`src/rtl/comar_xor_sched_if.sv`:
```
// =====================================================================
// comar_xor_sched_if : requester, PRNG, gadget and response bundle
// Rev 1.0
// =====================================================================
`default_nettype none

interface comar_xor_sched_if #(
    parameter int NREQ = 4,
    parameter int IDW  = $clog2(NREQ)
);
    logic [NREQ-1:0]   req_valid;
    logic [2*NREQ-1:0] req_a;
    logic [2*NREQ-1:0] req_b;
    logic [NREQ-1:0]   req_ready;

    logic              prng_valid;
    logic [5:0]        prng_data;
    logic              prng_ready;

    logic              common_share;

    logic [1:0]        g_a;
    logic [1:0]        g_b;
    logic [5:0]        g_r;
    logic              g_common;
    logic [1:0]        g_c;

    logic              rsp_valid;
    logic [IDW-1:0]    rsp_id;
    logic [1:0]        rsp_c;

    // master: requesters, PRNG and gadget environment; slave: the scheduler
    modport master (
        output req_valid, req_a, req_b, prng_valid, prng_data, common_share, g_c,
        input  req_ready, prng_ready, g_a, g_b, g_r, g_common, rsp_valid, rsp_id, rsp_c
    );

    modport slave (
        input  req_valid, req_a, req_b, prng_valid, prng_data, common_share, g_c,
        output req_ready, prng_ready, g_a, g_b, g_r, g_common, rsp_valid, rsp_id, rsp_c
    );
endinterface

`default_nettype wire

```
`src/rtl/comar_xor_sched.sv`:
```
// =====================================================================
// comar_xor_sched : round-robin sharing of one 2-cycle COMAR XOR gadget
// Rev 1.0
// =====================================================================
`default_nettype none

module comar_xor_sched #(
    parameter int NREQ  = 4,
    parameter int REUSE = 2
) (
    input  logic              clk,
    input  logic              rst_n,
    comar_xor_sched_if.slave  bus
);
    localparam int IDW = $clog2(NREQ);

    typedef enum logic [0:0] {
        ST_EMPTY = 1'b0,
        ST_ARMED = 1'b1
    } state_t;

    state_t         state_q;
    logic [5:0]     mask_q;
    logic [3:0]     use_cnt_q;
    logic [IDW-1:0] rr_ptr_q;

    logic [NREQ-1:0] grant_oh;
    logic [IDW-1:0]  grant_idx;
    logic [IDW-1:0]  scan_idx;
    logic            grant_any;
    logic            issue;

    logic            v1_q, v2_q, v3_q;
    logic [IDW-1:0]  id1_q, id2_q, id3_q;
    logic [1:0]      ga_q, gb_q;
    logic [1:0]      r_lo_q;
    logic [3:0]      r_hi_q;
    logic [3:0]      m_hi1_q;
    logic            c1_q, c2_q, gcom_q;

    function automatic logic [IDW-1:0] wrap_idx(input logic [IDW-1:0] base, input int off);
        int s;
        s = int'(base) + off;
        if (s >= NREQ) s = s - NREQ;
        return IDW'(s);
    endfunction

    always_comb begin
        grant_any = 1'b0;
        grant_idx = '0;
        scan_idx  = '0;
        grant_oh  = '0;
        for (int k = 0; k < NREQ; k++) begin
            scan_idx = wrap_idx(rr_ptr_q, k);
            if (!grant_any && bus.req_valid[scan_idx]) begin
                grant_any = 1'b1;
                grant_idx = scan_idx;
            end
        end
        if (state_q == ST_ARMED && grant_any) grant_oh[grant_idx] = 1'b1;
    end

    assign issue          = (state_q == ST_ARMED) && grant_any;
    assign bus.req_ready  = grant_oh;
    // Held low while reset is asserted so every output reads 0 during reset
    assign bus.prng_ready = (state_q == ST_EMPTY) && rst_n;

    always_ff @(posedge clk) begin
        if (!rst_n) begin
            state_q   <= ST_EMPTY;
            mask_q    <= '0;
            use_cnt_q <= '0;
            rr_ptr_q  <= '0;
        end else begin
            case (state_q)
                ST_EMPTY: begin
                    if (bus.prng_valid) begin
                        mask_q    <= bus.prng_data;
                        use_cnt_q <= '0;
                        state_q   <= ST_ARMED;
                    end
                end
                ST_ARMED: begin
                    if (issue) begin
                        rr_ptr_q  <= wrap_idx(grant_idx, 1);
                        use_cnt_q <= use_cnt_q + 4'd1;
                        if (use_cnt_q == 4'(REUSE - 1)) state_q <= ST_EMPTY;
                    end
                end
                default: state_q <= ST_EMPTY;
            endcase
        end
    end

    // Stage 0 = operand register; r[5:2] follows the op into gadget stage 1
    always_ff @(posedge clk) begin
        if (!rst_n) begin
            v1_q    <= 1'b0;
            v2_q    <= 1'b0;
            v3_q    <= 1'b0;
            id1_q   <= '0;
            id2_q   <= '0;
            id3_q   <= '0;
            ga_q    <= '0;
            gb_q    <= '0;
            r_lo_q  <= '0;
            r_hi_q  <= '0;
            m_hi1_q <= '0;
            c1_q    <= 1'b0;
            c2_q    <= 1'b0;
            gcom_q  <= 1'b0;
        end else begin
            v1_q  <= issue;
            v2_q  <= v1_q;
            v3_q  <= v2_q;
            id2_q <= id1_q;
            id3_q <= id2_q;
            c2_q  <= c1_q;
            gcom_q <= c2_q;
            if (issue) begin
                id1_q   <= grant_idx;
                ga_q    <= bus.req_a[{grant_idx, 1'b0} +: 2];
                gb_q    <= bus.req_b[{grant_idx, 1'b0} +: 2];
                r_lo_q  <= mask_q[1:0];
                m_hi1_q <= mask_q[5:2];
                c1_q    <= bus.common_share;
            end
            if (v1_q) r_hi_q <= m_hi1_q;
        end
    end

    assign bus.g_a       = ga_q;
    assign bus.g_b       = gb_q;
    assign bus.g_r       = {r_hi_q, r_lo_q};
    assign bus.g_common  = gcom_q;
    assign bus.rsp_valid = v3_q;
    assign bus.rsp_id    = v3_q ? id3_q : '0;
    assign bus.rsp_c     = v3_q ? bus.g_c : 2'b00;

endmodule

`default_nettype wire

```
`src/flat_wrapper.sv`:
```
// flat-port wrapper written by rule: the top's interface ports become plain ports
module comar_xor_sched_flat 
#(
    parameter int NREQ  = 4,
    parameter int REUSE = 2
)
  (clk, rst_n, bus_req_valid, bus_req_a, bus_req_b, bus_prng_valid, bus_prng_data, bus_common_share, bus_g_c, bus_req_ready, bus_prng_ready, bus_g_a, bus_g_b, bus_g_r, bus_g_common, bus_rsp_valid, bus_rsp_id, bus_rsp_c);
  comar_xor_sched_if #(.NREQ(NREQ)) bus_i ();
  input  logic clk;
  input  logic rst_n;
  input wire logic [$bits(bus_i.req_valid)-1:0] bus_req_valid;
  input wire logic [$bits(bus_i.req_a)-1:0] bus_req_a;
  input wire logic [$bits(bus_i.req_b)-1:0] bus_req_b;
  input wire logic [$bits(bus_i.prng_valid)-1:0] bus_prng_valid;
  input wire logic [$bits(bus_i.prng_data)-1:0] bus_prng_data;
  input wire logic [$bits(bus_i.common_share)-1:0] bus_common_share;
  input wire logic [$bits(bus_i.g_c)-1:0] bus_g_c;
  output wire logic [$bits(bus_i.req_ready)-1:0] bus_req_ready;
  output wire logic [$bits(bus_i.prng_ready)-1:0] bus_prng_ready;
  output wire logic [$bits(bus_i.g_a)-1:0] bus_g_a;
  output wire logic [$bits(bus_i.g_b)-1:0] bus_g_b;
  output wire logic [$bits(bus_i.g_r)-1:0] bus_g_r;
  output wire logic [$bits(bus_i.g_common)-1:0] bus_g_common;
  output wire logic [$bits(bus_i.rsp_valid)-1:0] bus_rsp_valid;
  output wire logic [$bits(bus_i.rsp_id)-1:0] bus_rsp_id;
  output wire logic [$bits(bus_i.rsp_c)-1:0] bus_rsp_c;
  assign bus_i.req_valid = bus_req_valid;
  assign bus_i.req_a = bus_req_a;
  assign bus_i.req_b = bus_req_b;
  assign bus_i.prng_valid = bus_prng_valid;
  assign bus_i.prng_data = bus_prng_data;
  assign bus_i.common_share = bus_common_share;
  assign bus_i.g_c = bus_g_c;
  assign bus_req_ready = bus_i.req_ready;
  assign bus_prng_ready = bus_i.prng_ready;
  assign bus_g_a = bus_i.g_a;
  assign bus_g_b = bus_i.g_b;
  assign bus_g_r = bus_i.g_r;
  assign bus_g_common = bus_i.g_common;
  assign bus_rsp_valid = bus_i.rsp_valid;
  assign bus_rsp_id = bus_i.rsp_id;
  assign bus_rsp_c = bus_i.rsp_c;
  comar_xor_sched #(.NREQ(NREQ), .REUSE(REUSE)) u_core (.clk(clk), .rst_n(rst_n), .bus(bus_i));
endmodule
```
`config.mk`:
```
export PLATFORM = ihp-sg13g2
export DESIGN_NAME = comar_xor_sched_flat
export DESIGN_NICKNAME = d
export VERILOG_FILES = /design/src/rtl/comar_xor_sched_if.sv /design/src/rtl/comar_xor_sched.sv /design/src/flat_wrapper.sv
export SDC_FILE = /design/constraint.sdc
export NUM_CORES = 1
export LEC_CHECK = 0
export BUFFER_PORTS_ARGS = -buffer_cell sg13g2_buf_1
export CAP_MARGIN = 20
export CORE_ASPECT_RATIO = 1.5
export CORE_UTILIZATION = 25
export CTS_BUF_LIST = sg13g2_buf_8
export DETAILED_ROUTE_END_ITERATION = 10
export PLACE_DENSITY = 0.54
export SETUP_SLACK_MARGIN = 0.4
export SYNTH_ARGS = -nofsm -noshare
export SYNTH_HDL_FRONTEND = slang
export SYNTH_SLANG_ARGS = --single-unit
```
`constraint.sdc`:
```
create_clock -name clk -period 3.1 [get_ports clk]
set_clock_uncertainty 0.1 [all_clocks]
set_input_delay 0.93 -clock clk [delete_from_list [all_inputs] [get_ports clk]]
set_output_delay 0.93 -clock clk [all_outputs]
set_load 0.02 [all_outputs]
```
==> results of run 1 <==
-- cell type report --
cell class	instances	area [um2]	area share, %
Clock buffer	9	212.3	4.338
Clock inverter	1	5.443	0.1112
Inverter	15	83.46	1.706
Multi-Input combinational cell	161	1513	30.92
Sequential cell	39	1911	39.04
Tie cell	39	283.0	5.784
Timing Repair Buffer	109	885.4	18.09
-- state kept, by name, indices dropped and copies added, names as in the netlist --
signal / flops
u_core.id2_q: 2
u_core.r_lo_q: 2
u_core.bus.g_common: 1
u_core.id3_q: 2
u_core.bus.g_a: 2
u_core.m_hi1_q: 4
u_core.mask_q: 6
u_core.bus.rsp_valid: 1
u_core.use_cnt_q: 4
u_core.id1_q: 2
u_core.r_hi_q: 4
u_core.bus.g_b: 2
u_core.c2_q: 1
u_core.v2_q: 1
u_core.state_q: 1
u_core.rr_ptr_q: 2
u_core.c1_q: 1
u_core.v1_q: 1
-- cells by family after synthesis --
| kind of cell | synth area share (%) |
|---|---|
| compound gates | 11.71 |
| xor+xnor | 0.8044 |
| buf+inv | 6.084 |
| flops | 52.94 |
| mux | 0.5028 |
| other cells | 0.2011 |
| simple gates | 27.75 |
-- report_power, final --
part	internal, mW	switching (mW)
clock	0.214	0.126
sequential	0.710	0.00830
combinational	0.0582	0.0762
-- path summary, 6_finish.rpt --
check,end,slack [ns],cells after the start
setup / recovery,u_core.bus.g_b[1]$_SDFFE_PN0P_,0.33,23
hold / removal,u_core.id3_q[1]$_SDFF_PN0_,0.16,1
setup reg to reg,u_core.bus.g_b[1]$_SDFFE_PN0P_,0.84,23
hold reg to reg,u_core.id3_q[1]$_SDFF_PN0_,0.16,1
-- synthesized netlist by cell type (2+ instances only) --
| cell type | n |
|---|---|
| nand2_1 | 40 |
| dfrbpq_1 | 39 |
| a21oi_1 | 31 |
| inv_1 | 15 |
| and2_1 | 14 |
| nand3_1 | 10 |
| nor2_1 | 10 |
| o21ai_1 | 10 |
| and3_1 | 8 |
| nand2b_1 | 8 |
| nor3_1 | 5 |
| buf_1 | 4 |
| nor2b_1 | 4 |
| nor4_1 | 4 |
| buf_4 | 3 |
| a221oi_1 | 2 |
| a22oi_1 | 2 |
| buf_2 | 2 |
| buf_8 | 2 |
| nand4_1 | 2 |
| nor2b_2 | 2 |
| or2_1 | 2 |
-- layout by cell type, fill, tap and decap left out, drive strengths merged, types with 4 or more instances in the layout --
cell type / instances
nor3: 5
buf: 118
nand3: 10
nor2: 10
and3: 8
nand2b: 9
and2: 14
o21ai: 10
nand2: 40
tiehi: 39
a21oi: 31
dfrbpq: 39
nor2b: 6
inv: 16
nor4: 4
-- metal layers --
metal	vias up	track usage, %	wire length, um
Metal1	1045	-	-
Metal2	779	12.89	4578
Metal3	72	5.574	2650
Metal4	0	0.6282	557
Metal5	-	0	0
-- timing repair --
item | in CTS | in global routing
hold endpoints to repair | 0 | 0
resized for setup | 7 | 25
hold buffers | 0 | 0
setup buffers | 30 | 9
endpoints found under the setup margin | 4 | 9
pin swaps | 4 | 8
==> results.cfg, run 1 <==
[cts]
clockBufferDepth = 2
numCtsBuffers = 9
clk_latency_ns = 0.17
cts.sinks = 39
cts_tree = done
cts.htree.levels = 3
ctsRootBufferMaster = buf_8
cts.clk_slew.worst_paths_ns = 0.03

[setup_path]
critical_path.most_common_cell = buf_1
crit_start = bus_req_valid[0]
crit_fanout = 4
crit_family = buffers and inverters
r2r-start = u_core.rr_ptr_q[1]$_SDFFE_PN0P_
crit_buf_inv = 18
cpMaxStageDelayCell = a221oi_1
cp.arrival_ns = 2.72
cp-end-kind = flip-flop
required_ns = 3.04
cp-start-kind = input pin
worstSetupPathType = input pin to flip-flop
slowest_delay_ns = 0.16
path_cells = buf_16 > nor2b_2 > a221oi_1 > buf_1 > buf_1 > buf_1 > buf_1 > buf_1 > buf_1 > buf_2 > buf_2 > buf_1 > buf_1 > buf_1 > buf_1 > buf_2 > buf_1 > buf_1 > buf_1 > buf_2 > a21oi_2 > o21ai_1 > nand3_1

[cells_and_area]
areaGrowthSynthToFinish_pct = 35.60
utilization_pct = 34.96
nFillCells = 941
nets = 406
fin_cells = 373
drive_gt1_share_pct = 10.19
fin_area_mm2 = 0.004893
antennaDiodeCount = 0

[route]
wl_per_cell_um = 20.88
first_pass_iters = 4
antenna_left = 0
via_per_inst = 5.083
num_vias = 1896
drc = 0
finalWirelength_um = 7787
drt_iter0_markers = 99

[power_and_ir_drop]
p_per_area_mw_per_mm2 = 243.8
ir_drop_uv = 1119
power_mw = 1.193
leakage_nw = 585.0

[synthesis]
synth_top_cell_area_share_pct = 52.94
synth_warnings = 1
yosys.area.top_type = dfrbpq_1
syn-cell-area_mm2 = 0.003609
synth_cell_types = 30
yosysSeqAreaShare_pct = 52.94
netlist_instances = 227
syn_avg_cell_area_um2 = 15.90
netlist_top_cells_area = dfrbpq_1 (53%), nand2_1 (8.0%), a21oi_1 (7.8%), and2_1 (3.5%), and3_1 (2.8%)
ys_seq_elements = 39
ys.flop_type = dfrbpq_1

[timing]
holdWs_ns = 0.1584
fmaxAchievable_mhz = 360.4
tns_ns = 0
tightestPinTransition_ns = 0.2689
slew_headroom_pct = 89.27
drv_fanout = 0
finalCritPeriodShare_pct = 89.50
rsz0062_at_grt = true
timing.final.ws_setup_ns = 0.3254
slew_viol_final = 0
hold_viol_final = 0
finalCriticalPeriod_ns = 2.775
setup-violations-final = 0

[global_routing]
grt_pass1_wl_um = 12060
grt_max_degree = 9
antenna_found_initial = 0
gr-total-overflow = 0
grt_pass1_vias = 1876
track_usage_pct = 4.541

[hold_path]
hp-class = flip-flop to flip-flop
min_from = u_core.id2_q[1]$_SDFF_PN0_

[place]
post-dp-hpwl_um = 5591
gp_congestion = 0.4759
place_inst = 324
numPortBuffers = 52
place_ws_ns = 0.2160
dpl_cell_area_mm2 = 0.004255

[flow_run]
cap_violations = 0

[outcome]
status = finished, final reports clean

[floorplanning]
die_h_um = 182.2
initial_utilization_pct = 25.78
core_area_mm2 = 0.01400
tap_cells = 0
rows = 38
fp.dieArea_mm2 = 0.02424
die_w_um = 133.1
ios = 53
Note: power is estimated with default switching activity, not from simulation.
==> run 2, diff against run 1 <==
CORE_UTILIZATION = 45   (was 25)
PLACE_DENSITY = 0.81   (was 0.54)
==> run 2 against run 1 <==
  * Power grew 1.4%
  * Critical endpoint is now bus_req_ready[1]
  * Flip-flop and latch count is the same
  * Global-route usage grew 2.2 points
==> results.cfg, run 2 (synthesized netlist as in run 1, its figures left out) <==
[outcome]
status = finished, final reports clean

[setup_path]
required_ns = 2.07
crit_fanout = 4
cp-start-kind = input pin
worstSetupPathType = input pin to output pin
cp-end-kind = output pin
cp.arrival_ns = 1.78

[route]
dr_wl_metal4_um = 689
drc = 0
wl_metal2_um = 4966
via_per_inst = 5.460
antenna_left = 0
metal3_length_um = 2845
wl_per_cell_um = 23.18
drt_iter0_markers = 256
first_pass_iters = 4
finalWirelength_um = 8507
num_vias = 2004

[timing]
hold_viol_final = 0
tightestPinTransition_ns = 0.3214
timing.final.ws_setup_ns = 0.2907
tns_ns = 0
drv_fanout = 0
setup-violations-final = 0
rsz0062_at_grt = true
fmaxAchievable_mhz = 356.0
finalCritPeriodShare_pct = 90.62
finalCriticalPeriod_ns = 2.809
slew_viol_final = 0
slew_headroom_pct = 87.18

[global_routing]
grt_pass1_vias = 1876
gr-total-overflow = 0
busiest_layer = Metal2
metal2_usage_pct = 19.73
track_usage_pct = 6.691
use_metal3_pct = 8.402
grt_pass1_wl_um = 11640
grtUsagemetal4_pct = 0.2429
antenna_found_initial = 0
grt_max_degree = 9

[power_and_ir_drop]
p_int_mw = 0.9850
clockPowerShare_pct = 28.7
switching_share_pct = 18.57
ir_drop_uv = 1373
power_mw = 1.210
pwr-share-seq_pct = 59.4
leakage_nw = 199.4
share_comb_of_total_power_pct = 11.9
p_per_area_mw_per_mm2 = 247.1
switching_power_mw = 0.2247

[cts]
clk_latency_ns = 0.17
cts.htree.levels = 3
cts.sinks = 39
cts.clk_slew.worst_paths_ns = 0.03
numCtsBuffers = 9
ctsRootBufferMaster = buf_8
cts_tree = done
postCtsHoldBufs = 0
clockBufferDepth = 2

[cells_and_area]
mostFrequentLayoutCell = buf_1
nFillCells = 401
regMostFlops = u_core.mask_q
seqCellArea_mm2 = 0.001911
largest_reg_flops = 6
fin_cells = 367
fin_area_mm2 = 0.004897
drive_gt1_share_pct = 10.35
antennaDiodeCount = 0
areaGrowthSynthToFinish_pct = 35.70
mostFrequentLayoutCells = buf_1 (91), dfrbpq_1 (39), tiehi (39)
nets = 400
multi_input_area_mm2 = 0.001535

[place]
place_ws_ns = 0.2522
numPortBuffers = 52
dpl_cell_area_mm2 = 0.004248
post-dp-hpwl_um = 5403
gp_congestion = 0.4945
place_inst = 323

[floorplanning]
core_area_mm2 = 0.007671
initial_utilization_pct = 47.04
tap_cells = 0
ios = 53
fp.dieArea_mm2 = 0.01564
die_h_um = 144.7
die_w_um = 108.1
rows = 28

[hold_path]
hp-class = flip-flop to flip-flop

[flow_run]
cap_violations = 0
run 2: cell count changes in the layout (fill, tap and decap cells not counted), moves of 2 or more:
| cell | before | now |
|---|---|---|
| buf_2 | 10 | 5 |
| buf_1 | 94 | 91 |
| buf_8 | 10 | 12 |
| nor3_1 | 4 | 2 |
| nor3_2 | 1 | 3 |
run 2: metrics by stage:
stage                     hold WS (ns)  utilization (%)
after floorplan                 0.1490                -
after global placement          0.1516            55.37
after detailed placement        0.1574            55.37
after CTS                       0.1668            60.43
after global routing            0.1727            63.84
final                           0.1630            63.84
run 2: repair_timing:
| action | in CTS | in global routing |
|---|---|---|
| pin swaps | 6 | 12 |
| resized for setup | 10 | 25 |
| cloned | 0 | 0 |
| setup buffers | 19 | 15 |
| setup endpoints to repair | 4 | 9 |
run 2: power groups by stage:
stage | registers (mW) | logic (mW) | clock network, mW
6_report | 0.719 | 0.144 | 0.347
5_1_grt | 0.720 | 0.158 | 0.371
4_1_cts | 0.718 | 0.113 | 0.349
3_5_place_dp | 0.724 | 0.100 | 0
3_3_place_gp | 0.723 | 0.0983 | 0
2_1_floorplan | 0.726 | 0.0704 | 0
run 2: cell type report:
| type | instances | area share [%] |
|---|---|---|
| Multi-Input combinational cell | 161 | 31.34 |
| Clock inverter | 1 | 0.1112 |
| Clock buffer | 9 | 4.335 |
| Tie cell | 39 | 5.780 |
| Sequential cell | 39 | 39.01 |
| Timing Repair Buffer | 103 | 17.67 |
| Inverter | 15 | 1.741 |
run 2: worst paths after layout:
check                           cells past startpoint                             end  slack, ns                             from
worst max-delay path                                8                bus_req_ready[1]       0.29                 bus_req_valid[0]
worst min register to register                      1      u_core.id3_q[0]$_SDFF_PN0_       0.16       u_core.id2_q[0]$_SDFF_PN0_
worst max register to register                     22  u_core.bus.g_b[1]$_SDFFE_PN0P_       0.85  u_core.rr_ptr_q[1]$_SDFFE_PN0P_
worst min-delay path                                1      u_core.id3_q[0]$_SDFF_PN0_       0.16       u_core.id2_q[0]$_SDFF_PN0_
run 2: layer usage:
| layer | vias to the layer above | part of all wire [%] |
|---|---|---|
| Metal1 | 1032 | - |
| Metal2 | 863 | 58 |
| Metal3 | 107 | 33 |
| Metal4 | 2 | 8.1 |
| Metal5 | - | 0.059 |
run 2: worst max-delay path, stage by stage:
cell and delay [ns]:
buf_16 0.06, nor2b_2 0.08, buf_2 0.09, or4_1 0.25, nand2_2 0.09, nand2_2 0.10
nor2_2 0.10, buf_8 0.10
==> run 3, diff against run 2 <==
CORE_MARGIN = 22   (was unset)
==> run 3 against run 2 <==
  * Clock-buffer cell count is the same
  * Non-clock buffer count shrank 22
  * Global-route usage decreased by 1.3 points
  * Flip-flop and latch count stayed put
  * Via count shrank 11%
  * Utilization fell by 2.6 points
  * Critical path type unchanged
  * Critical endpoint unchanged
  * Highest routed layer is now Metal4
==> results.cfg, run 3 (synthesized netlist as in run 1, its figures left out) <==
[outcome]
status = finished, final reports clean

[setup_path]
worstSetupPathType = input pin to output pin
crit_fanout = 5
slowest_delay_ns = 0.24
required_ns = 2.07
cpMaxStageDelayCell = a221oi_1
critical_path.most_common_cell = nor2_2
cp-start-kind = input pin
crit_family = buffers and inverters
cp.arrival_ns = 1.67
cp-end-kind = output pin
path_cells = buf_16 > nor2b_2 > a221oi_1 > nor2_2 > buf_1 > nor2_2 > buf_8
crit_buf_inv = 3

[cells_and_area]
seqCellArea_mm2 = 0.001911
mostFrequentLayoutCells = buf_1 (73), dfrbpq_1 (39), tiehi (39)
largest_reg_flops = 6
multi_input_area_mm2 = 0.001522
mostFrequentLayoutCell = buf_1
areaGrowthSynthToFinish_pct = 31.12
nFillCells = 421
regMostFlops = u_core.mask_q
nets = 378
drive_gt1_share_pct = 8.986
antennaDiodeCount = 0

[cts]
clk_latency_ns = 0.17
clockBufferDepth = 2
numCtsBuffers = 9
cts_tree = done
ctsRootBufferMaster = buf_8
cts.sinks = 39
cts.clk_slew.worst_paths_ns = 0.02
postCtsHoldBufs = 0
cts.htree.levels = 3

[flow_run]
cap_violations = 0

[route]
via_per_inst = 5.162
first_pass_iters = 4
finalWirelength_um = 6661
antenna_left = 0
wl_per_cell_um = 19.31
drc = 0
drt_iter0_markers = 93
num_vias = 1781

[timing]
hold_viol_final = 0
finalCriticalPeriod_ns = 2.702
slew_headroom_pct = 88.45
tns_ns = 0
finalCritPeriodShare_pct = 87.15
rsz0062_at_grt = true
drv_fanout = 0
fmaxAchievable_mhz = 370.1
setup-violations-final = 0
timing.final.ws_setup_ns = 0.3983
tightestPinTransition_ns = 0.2895
slew_viol_final = 0

[power_and_ir_drop]
p_per_area_mw_per_mm2 = 248.5
ir_drop_uv = 3238
leakage_nw = 208.3

[global_routing]
antenna_found_initial = 0
grt_pass1_vias = 1815
grt_max_degree = 9
grt_pass1_wl_um = 10860
gr-total-overflow = 0
track_usage_pct = 5.373

[place]
post-dp-hpwl_um = 5244
numPortBuffers = 52
place_ws_ns = 0.2119
gp_congestion = 0.5467

[hold_path]
hp-class = flip-flop to flip-flop

[floorplanning]
ios = 53
core_area_mm2 = 0.007722
rows = 28
fp.dieArea_mm2 = 0.01800
die_w_um = 117.1
tap_cells = 0
die_h_um = 153.7
initial_utilization_pct = 46.73
[run 3: path summary, 6_finish.rpt]
check	from	end	slack [ns]	depth (start not counted)
worst max-delay path	bus_req_valid[2]	bus_req_ready[1]	0.40	7
worst min-delay path	u_core.id2_q[1]$_SDFF_PN0_	u_core.id3_q[1]$_SDFF_PN0_	0.16	1
worst max register to register	u_core.rr_ptr_q[1]$_SDFFE_PN0P_	u_core.bus.g_b[1]$_SDFFE_PN0P_	1.58	8
worst min register to register	u_core.id2_q[1]$_SDFF_PN0_	u_core.id3_q[1]$_SDFF_PN0_	0.16	1
[run 3: cell type report]
cell class | count | share of cell area, %
Clock buffer | 9 | 4.486
Clock inverter | 1 | 0.1150
Inverter | 15 | 1.764
Multi-Input combinational cell | 161 | 32.17
Sequential cell | 39 | 40.38
Tie cell | 39 | 5.982
Timing Repair Buffer | 81 | 15.11
[run 3: layer usage]
layer | GRT usage (%) | routed length (um) | up-vias | part of all wire (%)
Metal4 | 0 | 270 | 0 | 4.1
Metal2 | 14.45 | 3775 | 742 | 57
Metal1 | - | - | 989 | -
Metal5 | 0 | 0 | - | 0
Metal3 | 7.888 | 2615 | 50 | 39
[run 3: worst register-to-register path, delay by kind of cell (launching register included)]
| kind | cells | stage delay (ns) |
|---|---|---|
| AOI/OAI and AO/OA | 1 | 0.10 |
| buffers and inverters | 4 | 0.53 |
| and+or+nand+nor | 3 | 0.46 |
| DFF | 1 | 0.20 |
[run 3: repair_timing]
action                     CTS  global route
pin swaps                    6             8
setup buffers                6             6
setup endpoints to repair    4             4
gates resized for setup     14            14
[run 3: stage by stage]
step           total power [mW]  std cells  cell area [um2]  hold WS (ns)  utilization [%]
2_1_floorplan            0.7962        265             3885        0.1490                -
3_3_place_gp             0.8216        323             4248        0.1507            55.00
3_5_place_dp             0.8242        323             4248        0.1541            55.00
4_1_cts                   1.173        339             4556        0.1601            59.00
5_1_grt                   1.218        345             4732        0.1628            61.28
6_report                  1.176        345             4732        0.1584            61.28
[run 3: report_power, final]
| group | switching (mW) | internal [mW] |
|---|---|---|
| combinational | 0.0681 | 0.0514 |
| clock | 0.124 | 0.214 |
| sequential | 0.00865 | 0.710 |
